`config.mk`:
```
export PLATFORM = asap7
export DESIGN_NAME = uart_tx_arbiter
export DESIGN_NICKNAME = d
export VERILOG_FILES = /design/src/rtl/global_pkg.sv /design/src/rtl/uart_pkg.sv /design/src/rtl/baud_gen.sv /design/src/rtl/uart_tx_arbiter.sv
export SDC_FILE = /design/constraint.sdc
export NUM_CORES = 1
export LEC_CHECK = 0
export BUFFER_PORTS_ARGS = -buffer_cell BUFx2_ASAP7_75t_R
export CAP_MARGIN = 10
export CORE_MARGIN = 1.5
export CORE_UTILIZATION = 35
export CORNER = BC
export CTS_CLUSTER_SIZE = 24
export DETAILED_ROUTE_END_ITERATION = 10
export GPL_TIMING_DRIVEN = 0
export PLACE_DENSITY = 0.56
export SYNTH_ARGS = -nofsm -noshare
export SYNTH_HDL_FRONTEND = slang
export SYNTH_HIERARCHICAL = 1
export SYNTH_MINIMUM_KEEP_SIZE = 0
export SYNTH_SLANG_ARGS = --single-unit
```
`constraint.sdc`:
```
# times in ps, capacitances in fF
create_clock -name clk -period 280 [get_ports clk]
set_clock_uncertainty 20 [all_clocks]
set_input_delay 84 -clock clk [delete_from_list [all_inputs] [get_ports clk]]
set_output_delay 84 -clock clk [all_outputs]
set_load 10 [all_outputs]
```
`src/rtl/global_pkg.sv`:
```
// Project-wide constants shared by all blocks.
package global_pkg;

    localparam logic TRUE  = 1'b1;
    localparam logic FALSE = 1'b0;

endpackage

```
`src/rtl/uart_pkg.sv`:
```
// UART shared types and default timing constants.
package uart_pkg;

    localparam int unsigned UART_BAUD_DIV   = 434;
    localparam int unsigned UART_FRAME_BITS = 11;

    typedef enum logic [2:0] {
        TxaIdle,
        TxaGrant,
        TxaLoad,
        TxaSend,
        TxaGuard
    } TXA_STATE_e;

endpackage

```
`src/rtl/baud_gen.sv`:
```
// Bit-period counter: counts 0..DIV-1 while enabled and pulses tick on the last count.
module baud_gen #(
    parameter int unsigned DIV = 434
) (
    input  logic clk,
    input  logic rst,
    input  logic clear,
    input  logic enable,
    output logic tick
);

    localparam int unsigned CW = (DIV > 1) ? $clog2(DIV) : 1;
    localparam logic [CW-1:0] LAST = CW'(DIV - 1);

    logic [CW-1:0] cnt;

    always_ff @(posedge clk or negedge rst) begin
        if (!rst) begin
            cnt <= '0;
        end else if (clear) begin
            cnt <= '0;
        end else if (enable) begin
            cnt <= (cnt == LAST) ? '0 : cnt + CW'(1);
        end
    end

    assign tick = enable && (cnt == LAST);

endmodule

```
`src/rtl/uart_tx_arbiter.sv`:
```
// Round-robin arbiter sharing one UART transmit path between two byte requesters;
// paces each frame with the baud counter and an idle guard time.
module uart_tx_arbiter
    import uart_pkg::*, global_pkg::*;
#(
    parameter int unsigned BAUD_DIV   = UART_BAUD_DIV,
    parameter int unsigned FRAME_BITS = UART_FRAME_BITS,
    parameter int unsigned GUARD_BITS = 1
) (
    input  logic       clk,
    input  logic       rst,
    input  logic       req0,
    input  logic [7:0] data0,
    output logic       gnt0,
    input  logic       req1,
    input  logic [7:0] data1,
    output logic       gnt1,
    output logic [7:0] tx_data,
    output logic       transmit,
    output logic       baud_tick,
    output logic       busy
);

    TXA_STATE_e state;
    logic       last_gnt;
    logic       win;
    logic       pick;
    logic [3:0] bit_cnt;
    logic [3:0] bit_cnt_inc;
    logic       tick;

    // 1 selects requester 1; on a tie the one not served last wins
    assign pick        = (req0 && req1) ? ~last_gnt : req1;
    assign bit_cnt_inc = bit_cnt + 4'd1;

    baud_gen #(
        .DIV (BAUD_DIV)
    ) u_baud_gen (
        .clk    (clk),
        .rst    (rst),
        .clear  (state == TxaLoad),
        .enable ((state == TxaSend) || (state == TxaGuard)),
        .tick   (tick)
    );

    assign baud_tick = tick && (state == TxaSend);

    always_ff @(posedge clk or negedge rst) begin
        if (!rst) begin
            state    <= TxaIdle;
            last_gnt <= 1'b1;
            win      <= 1'b0;
            bit_cnt  <= 4'd0;
            tx_data  <= 8'h00;
            gnt0     <= FALSE;
            gnt1     <= FALSE;
            transmit <= FALSE;
            busy     <= FALSE;
        end else begin
            gnt0     <= FALSE;
            gnt1     <= FALSE;
            transmit <= FALSE;
            case (state)
                TxaIdle: begin
                    if (req0 || req1) begin
                        win   <= pick;
                        gnt0  <= ~pick;
                        gnt1  <= pick;
                        busy  <= TRUE;
                        state <= TxaGrant;
                    end
                end
                TxaGrant: begin
                    tx_data  <= win ? data1 : data0;
                    last_gnt <= win;
                    transmit <= TRUE;
                    state    <= TxaLoad;
                end
                TxaLoad: begin
                    bit_cnt <= 4'd0;
                    state   <= TxaSend;
                end
                TxaSend: begin
                    if (tick) begin
                        if (bit_cnt_inc == 4'(FRAME_BITS)) begin
                            bit_cnt <= 4'd0;
                            if (GUARD_BITS != 0) begin
                                state <= TxaGuard;
                            end else begin
                                busy  <= FALSE;
                                state <= TxaIdle;
                            end
                        end else begin
                            bit_cnt <= bit_cnt_inc;
                        end
                    end
                end
                TxaGuard: begin
                    if (tick) begin
                        if (bit_cnt_inc == 4'(GUARD_BITS)) begin
                            bit_cnt <= 4'd0;
                            busy    <= FALSE;
                            state   <= TxaIdle;
                        end else begin
                            bit_cnt <= bit_cnt_inc;
                        end
                    end
                end
                default: begin
                    busy  <= FALSE;
                    state <= TxaIdle;
                end
            endcase
        end
    end

endmodule

```
==> results of run 1 <==
-- metal layers --
layer / vias to the layer above / track usage / wire length, µm
M1: 718 / - / -
M2: 991 / 0.103 / 206
M3: 72 / 0.0829 / 219
M4: 20 / 0.0155 / 22
M5: 0 / 0.0166 / 20
M6: 0 / 0 / 0
M7: - / 0 / 0
-- what timing repair did --
action,CTS,global route
gates resized for setup,4,0
setup buffers,9,5
pin swaps,4,3
setup endpoints to repair,1,1
-- flip-flops by register name, indices dropped and copies added, names as in the netlist --
signal and count:
win 1, u_baud_gen/cnt 9, gnt0 1, state 3
gnt1 1, transmit 1, bit_cnt 4, tx_data 8
busy 1, last_gnt 1
-- final cells by class --
class / instances / area (µm²) / area share
well taps: 60 / 1.75 / 0.0534
inverters: 34 / 1.56 / 0.0476
plain buffers: 6 / 0.846 / 0.0258
clock buffers: 7 / 0.831 / 0.0253
multi-input cells: 105 / 11.5 / 0.350
flip-flops and latches: 30 / 11.4 / 0.347
tie cells: 30 / 1.31 / 0.0400
repair buffers: 46 / 3.63 / 0.111
-- cell usage in the layout (no fill, tap or decap), types with 2 or more instances in the layout --
master / count
XOR2x2: 2
BUFx3: 14
BUFx12: 2
OR4x1: 4
DFFASRHQNx1: 30
AND4x1: 5
AND3x1: 8
AO221x1: 2
INVx1: 32
XNOR2x1: 2
OA211x2: 10
AND2x2: 4
TIEHIx1: 30
NAND2x2: 2
AO21x2: 4
OR3x2: 2
NAND2x1: 12
BUFx2: 38
OR3x1: 6
AND5x1: 2
AO21x1: 3
OAI21x1: 5
NOR2x1: 7
BUFx6f: 4
AOI21x1: 14
OR2x2: 3
-- final timing paths --
path | slack, ps | to | cells past startpoint
max | -44 | baud_tick | 7
min | 19 | tx_data[0] | 1
max reg2reg | 11 | bit_cnt[2] | 10
min reg2reg | 19 | tx_data[0] | 1
max in group asynchronous | 151 | last_gnt | 1
min in group asynchronous | 40 | u_baud_gen/cnt[1] | 1
-- cell families after synthesis --
logic type / count (synthesis) / synth area share
simple gates: 61 / 0.230
xor+xnor: 4 / 0.0269
flops: 30 / 0.456
other cells: 2 / 0.00350
buf+inv: 40 / 0.0964
compound gates: 40 / 0.188
-- critical path, stage by stage, from the launching register on --
cell and delay [ps]:
DFFASRHQNx1 45, BUFx6f 17, OR3x2 28, NAND2x2 10
AND5x2 25, AND2x4 15, AND4x2 25, BUFx6f 17
-- where the power goes --
part	internal, µW	switching (µW)
clock network	72.0	57.2
logic	5.00	9.86
registers	111	0
total	188	67.1
-- stage by stage --
step	hold WS, ps	utilization	power [µW]	cell area [µm²]
finish	19.2	0.481	255	32.8
global placement	19.1	0.448	129	30.6
detailed placement	19.3	0.448	129	30.6
CTS	19.6	0.474	257	32.4
floorplan	18.0	-	119	26.5
global route	20.2	0.481	263	32.8
==> run_results.csv, run 1 <==
group,metric,value,unit
outcome,status,"complete, but fails checks",
outcome,violations,"setup timing",
pwr,ir_drop,0.00347,V
setup_path,end_kind,"output pin",
setup_path,r2r_start,"state[0]",
grt,grt_pass1_wl,771,µm
yosys,synth-seq-cells,30,
floorplan,dieArea,131,µm²
pwr,leakage,0.0211,µW
sta,setup_viol,1,
yosys,synth.top_cell.area_share,0.456,
sta,fin_ws,-44.2,ps
sta,rsz0062_at_grt,"true",
place,placed_cells,297,
yosys,synthTopCellsByCount,"INVx1, DFFASRHQNx1, AOI21x1",
sta,finalCriticalPeriod,324,ps
sta,hold_viol,0,
pwr,power.density,7770,nW/µm²
sta,period_share,1.16,
sta,tns,-44.2,ps
place,place_worst_setup_slack,-33.2,ps
detailed_routing,drt_first_pass_iters,2,
final_layout,syn_to_final_growth,31.4,%
clocking,worstSkewPairLatency,37,ps
setup_path,required,176,ps
yosys,synth_area_leaders,"DFFASRHQNx1, AOI21x1, INVx1",
detailed_routing,num_vias,1801,
grt,grt_overflow_total,0,
grt,track_usage,0.0444,
sta,tightestPinTransition,103,ps
floorplan,core-area,68.2,µm²
floorplan,ios,33,
yosys,synth_ff_type,"DFFASRHQNx1",
hold_path,hp-start,"tx_data[0]",
clocking,clockBufferDepth,2,
detailed_routing,routed_wl,469,µm
clocking,cts_hold_buf,0,
job,drv_cap,0,
yosys,yosysWarnings,33,
yosys,synth_area_leader_cell,"DFFASRHQNx1",
setup_path,startpoint_type,"flip-flop",
final_layout,fin_cells,318,
yosys,synth_cell_type_count,31,
final_layout,fill_cells,397,
detailed_routing,ant_nets,0,
grt,grt_pass1_vias,1648,
floorplan,start_util,0.366,
setup_path,critPathKind,"reg -> out",
clocking,clkTransAtPathRegs,21,ps
place,port_buffers,32,
sta,slew_violations,0,
floorplan,fp-row-count,30,
setup_path,cp_max_fo,4,
detailed_routing,remaining_drc_errors,0,
clocking,numCtsBuffers,5,
final_layout,layout-drive-gt1-share,0.368,
yosys,yosysMostFrequentCell,"INVx1",
sta,slew_headroom,0.678,
yosys,synthArstFlopShare,1.00,
detailed_routing,wl_per_cell,1.47,µm
clocking,cts_tree,"built",
clocking,clkSinkCount,30,
detailed_routing,initialDrtViolationCount,40,
final_layout,antennaDiodeCount,0,
place,gp_congestion,0.503,
clocking,root_buffer,"BUFx2",
setup_path,worstSetupStartpoint,"state[0]",
detailed_routing,viasPerCell,5.66,
final_layout,nets,278,
floorplan,fp.dieH,11.4,µm
floorplan,dieWidth,11.4,µm
setup_path,cp.arrival,220,ps
clocking,htreeDepth,2,
hold_path,hold_path_class,"reg -> reg",
yosys,yosysSeqAreaShare,0.456,
yosys,netlist_area,25.0,µm²
yosys,syn_inst,177,
place,post-dp-hpwl,341,µm
sta,fmax,3080,MHz
yosys,synth.avg_cell_area,0.141,µm²
grt,grt_max_degree,31,
(Power assumes the default switching activity.)
==> run 2, diff against run 1 <==
Settings changed: CTS_BUF_LIST set to BUFx16f_ASAP7_75t_R.
==> run_results.csv, run 2 (same netlist as run 1, synthesis figures left out) <==
group,metric,value,unit
detailed_routing,viasPerCell,5.65,
clocking,htreeDepth,2,
pwr,ir_drop,0.00668,V
sta,hold_viol,0,
detailed_routing,num_vias,1781,
place,gp_congestion,0.503,
setup_path,cp_max_fo,5,
setup_path,rrSetupSlack,11,ps
floorplan,ios,33,
clocking,cts_tree,"built",
setup_path,cpPeakStageDelay,41,ps
final_layout,layout-drive-gt1-share,0.361,
setup_path,reg2reg_depth,11,
setup_path,cpMaxStageDelayCell,"DFFASRHQNx1",
clocking,clkTransAtPathRegs,7,ps
outcome,violations,"setup timing",
detailed_routing,drt_first_pass_iters,2,
final_layout,antennaDiodeCount,0,
pwr,netSwitchingFraction,0.230,
clocking,worstSkewPairLatency,31,ps
floorplan,start_util,0.366,
floorplan,core-area,68.2,µm²
final_layout,multi_input_area,11.5,µm²
setup_path,critPathKind,"reg -> out",
grt,grt_pass1_vias,1670,
floorplan,fp.dieH,11.4,µm
place,port_buffers,32,
hold_path,min_to,"tx_data[2]",
hold_path,hold_path_class,"reg -> reg",
final_layout,mostFrequentLayoutCells,"BUFx2, INVx1, DFFASRHQNx1, TIEHIx1, AOI21x1",
floorplan,dieArea,131,µm²
floorplan,dieWidth,11.4,µm
detailed_routing,wl_per_cell,1.49,µm
setup_path,crit_path_cell_trace,"BUFx6f > NAND2x2 > OR2x6 > NAND2x2 > AND5x2 > AND2x4 > AND4x2 > BUFx6f",
detailed_routing,ant_nets,0,
setup_path,r2r_start,"state[0]",
setup_path,required,176,ps
grt,grt_pass1_wl,780,µm
grt,grt_max_degree,31,
hold_path,hp-start,"tx_data[2]",
clocking,clkSinkCount,30,
detailed_routing,routed_wl,468,µm
outcome,status,"complete, but fails checks",
setup_path,end_kind,"output pin",
pwr,power_frac_seq,0.307,
sta,holdWs,19.1,ps
setup_path,startpoint_type,"flip-flop",
sta,rsz0062_at_grt,"true",
setup_path,cp.arrival,211,ps
sta,period_share,1.12,
final_layout,largest_reg_flops,9,
place,place_worst_setup_slack,-33.2,ps
detailed_routing,initialDrtViolationCount,65,
sta,fmax,3180,MHz
final_layout,syn_to_final_growth,33.9,%
final_layout,fill_cells,397,
sta,setup_viol,1,
clocking,clockBufferDepth,2,
pwr,p_int,282,µW
pwr,power_frac_comb,0.041,
final_layout,final_common_cell,"BUFx2",
final_layout,reg.largest.list,"u_baud_gen/cnt: 9 flops, tx_data: 8 flops, bit_cnt: 4 flops",
final_layout,largest-register,"u_baud_gen/cnt",
final_layout,seq_area,11.4,µm²
setup_path,rr_endpoint,"bit_cnt[2]",
sta,fin_ws,-34.9,ps
pwr,design_power_total,366,µW
job,drv_cap,0,
grt,track_usage,0.0450,
detailed_routing,remaining_drc_errors,0,
floorplan,fp-row-count,30,
sta,tightestPinTransition,104,ps
pwr,power.density,11000,nW/µm²
clocking,root_buffer,"BUFx16f",
hold_path,hold_depth,1,
place,post-dp-hpwl,341,µm
grt,grt_overflow_total,0,
clocking,numCtsBuffers,5,
sta,slew_headroom,0.676,
pwr,p_sw,84.4,µW
pwr,clkPwrFrac,0.652,
final_layout,nets,275,
pwr,leakage,0.0218,µW
sta,finalCriticalPeriod,315,ps
sta,slew_violations,0,
-- run 2: worst max-delay path, delay by kind of cell, from the launching register on --
kind          cells  cell delay [ps]
simple gates      6              104
flops             1               41
buf+inv           2               33
-- run 2: repair_timing --
item,4_1_cts,5_1_grt
endpoints found under the hold margin,0,0
setup buffers,9,2
gates resized for setup,4,0
hold buffers,0,0
pin swaps,4,3
setup endpoints to repair,1,1
gates cloned,0,0
-- run 2: metal layers --
layer | vias up | global-route usage | wire, µm
M7 | - | 0 | 0
M6 | 0 | 0 | 0
M5 | 0 | 0.0194 | 21
M4 | 21 | 0.0129 | 20
M3 | 69 | 0.0848 | 218
M2 | 979 | 0.103 | 208
M1 | 712 | - | -
-- run 2: power groups by stage --
stage,Sequential [µW],Clock [µW],Combinational (µW)
2_1_floorplan,114,0,4.78
3_3_place_gp,114,0,14.8
3_5_place_dp,114,0,14.9
4_1_cts,113,240,14.9
5_1_grt,112,246,16.0
6_report,113,239,14.9
-- run 2: area by class of cell --
cell class                      count  share of cell area
Clock inverter                      2             0.00349
Timing Repair Buffer               43               0.101
Inverter                           34              0.0467
Tap cell                           60              0.0524
Buffer                              6              0.0253
Multi-Input combinational cell    105               0.344
Clock buffer                        5              0.0480
Tie cell                           30              0.0393
Sequential cell                    30               0.340
-- run 2: stage by stage --
stage	util	setup TNS (ps)	cell area, µm²	instances
6_report	0.490	-34.9	33.4	315
5_1_grt	0.490	-40.2	33.4	315
4_1_cts	0.487	-35.7	33.2	313
3_5_place_dp	0.448	-33.2	30.6	297
3_3_place_gp	0.448	-33.2	30.6	297
2_1_floorplan	-	-15.2	26.5	205
-- run 2: worst max path at each step --
stage	startpoint	endpoint
global route	state[0]	baud_tick
detailed placement	state[1]	baud_tick
finish	state[0]	baud_tick
CTS	state[1]	baud_tick
global placement	state[1]	baud_tick
floorplan	state[1]	baud_tick
==> run 3, diff against run 2 <==
==> constraint.sdc (replaced) <==
# times in ps, capacitances in fF
create_clock -name clk -period 280 [get_ports clk]
set_clock_uncertainty 20 [all_clocks]
set_input_delay 14 -clock clk [delete_from_list [all_inputs] [get_ports clk]]
set_output_delay 14 -clock clk [all_outputs]
set_load 10 [all_outputs]
==> run_results.csv, run 3 (same netlist as run 1, synthesis figures left out) <==
group,metric,value,unit
outcome,status,"finished clean",
grt,grt_pass1_wl,809,µm
setup_path,path_common_cell,"AO21x2",
final_layout,final_common_cell,"BUFx2",
final_layout,layout-drive-gt1-share,0.396,
grt,track_usage,0.0467,
clocking,worstSkewPairLatency,31,ps
clocking,clkTransAtPathRegs,7,ps
final_layout,design_area,34.4,µm²
final_layout,mostFrequentLayoutCells,"BUFx2, INVx1, DFFASRHQNx1, TIEHIx1, AOI21x1",
floorplan,dieWidth,11.4,µm
pwr,leakage,0.0216,µW
pwr,power.density,10800,nW/µm²
final_layout,syn_to_final_growth,37.9,%
final_layout,nets,292,
final_layout,fin_cells,333,
floorplan,fp-row-count,30,
floorplan,dieArea,131,µm²
sta,slew_violations,0,
place,post-dp-hpwl,346,µm
place,placed_cells,297,
floorplan,start_util,0.366,
floorplan,ios,33,
place,gp_congestion,0.495,
final_layout,fill_cells,379,
detailed_routing,initialDrtViolationCount,69,
setup_path,required,277,ps
detailed_routing,viasPerCell,5.59,
grt,grt_max_degree,30,
sta,slew_headroom,0.690,
clocking,clkSinkCount,30,
hold_path,hold_path_class,"in -> reg",
setup_path,crit_path_cell_trace,"BUFx6f > OR3x2 > NAND2x2 > AND5x2 > AND2x4 > OA211x2 > AO21x2 > AND5x1 > AO21x2",
final_layout,largest_reg_flops,9,
detailed_routing,ant_nets,0,
sta,tightestPinTransition,99.1,ps
detailed_routing,routed_wl,497,µm
floorplan,core-area,68.2,µm²
final_layout,reg.largest.list,"u_baud_gen/cnt: 9 flops, tx_data: 8 flops, bit_cnt: 4 flops",
final_layout,antennaDiodeCount,0,
detailed_routing,drt_first_pass_iters,2,
setup_path,cpMaxStageDelayCell,"DFFASRHQNx1",
sta,rsz0062_at_grt,"false",
sta,setup_viol,0,
place,dpl_cell_area,30.3,µm²
detailed_routing,remaining_drc_errors,0,
clocking,cts_tree,"built",
place,place_worst_setup_slack,-8.07,ps
detailed_routing,wl_per_cell,1.49,µm
place,port_buffers,32,
setup_path,cpPeakStageDelay,41,ps
grt,grt_overflow_total,0,
setup_path,critPathKind,"reg -> reg",
clocking,htreeDepth,2,
detailed_routing,num_vias,1863,
setup_path,startpoint_type,"flip-flop",
grt,grt_pass1_vias,1731,
setup_path,cp.arrival,272,ps
clocking,numCtsBuffers,5,
setup_path,cp_top_family,"simple AND/OR/NAND/NOR gates",
job,drv_cap,0,
final_layout,largest-register,"u_baud_gen/cnt",
sta,period_share,0.983,
sta,fmax,3630,MHz
clocking,root_buffer,"BUFx16f",
clocking,clockBufferDepth,2,
setup_path,end_kind,"flip-flop",
setup_path,critPathBufInv,1,
sta,finalCriticalPeriod,275,ps
sta,hold_viol,0,
sta,fin_ws,4.80,ps
floorplan,fp.dieH,11.4,µm
pwr,ir_drop,0.00420,V
setup_path,cp_max_fo,8,
==> run 3: cell count changes in the layout (fill, tap and decap cells not counted), sizes merged <==
| cell | previous run | this run |
|---|---|---|
| BUF | 54 | 71 |
| INV | 36 | 37 |
==> run 3: area by class of cell <==
type	instances	area (µm²)	share of cell area
Timing Repair Buffer	60	4.42	0.128
Sequential cell	30	11.4	0.331
Buffer	6	0.846	0.0246
Inverter	34	1.56	0.0453
Tap cell	60	1.75	0.0508
Multi-Input combinational cell	105	11.4	0.331
Tie cell	30	1.31	0.0381
Clock inverter	3	0.160	0.00466
Clock buffer	5	1.60	0.0466
==> run 3: report_power, final <==
| group | internal [µW] | total, µW | switching [µW] |
|---|---|---|---|
| clock network | 165 | 240 | 74.9 |
| registers | 113 | 113 | 0 |
| logic | 8.93 | 20.2 | 11.2 |
==> run 3: timing repair <==
item,in CTS,in global routing
hold buffers,26,0
endpoints found under the hold margin,41,0
setup buffers,1,1
endpoints found under the setup margin,3,1
resized for setup,3,0
pin swaps,3,2
==> run 3: final timing paths <==
kind | startpoint | endpoint | slack [ps] | cells past startpoint
max reg2reg | state[0] | bit_cnt[2] | 5 | 9
max | state[0] | bit_cnt[2] | 5 | 9
max in group asynchronous | rst | u_baud_gen/cnt[0] | 191 | 5
min | req0 | gnt1 | 0.5 | 4
min reg2reg | tx_data[6] | tx_data[6] | 19 | 1
min in group asynchronous | rst | last_gnt | 3 | 5
==> run 3: per-layer routing <==
metal  vias to the layer above  GRT usage  wire length [µm]
M1                         747          -                 -
M2                        1023      0.104               213
M3                          73     0.0898               237
M4                          20     0.0179                27
M5                           0     0.0163                18
M6                           0          0                 0
M7                           -          0                 0
==> run 3: worst register-to-register path, delay by kind of cell, from the launching register on <==
kind	cells	stage delay, ps
buffers and inverters	1	18
AND/OR/NAND/NOR	5	130
AO/OA/AOI/OAI	3	54
flip-flops	1	41
==> run 3: per-stage QoR <==
stage,total power (µW),util,setup TNS [ps],hold slack [ps]
2_1_floorplan,119,-,0,-31.8
3_3_place_gp,129,0.444,-9.09,10.4
3_5_place_dp,129,0.444,-9.59,9.95
4_1_cts,375,0.503,0,0.108
5_1_grt,381,0.504,0,0.820
6_report,373,0.504,0,0.460
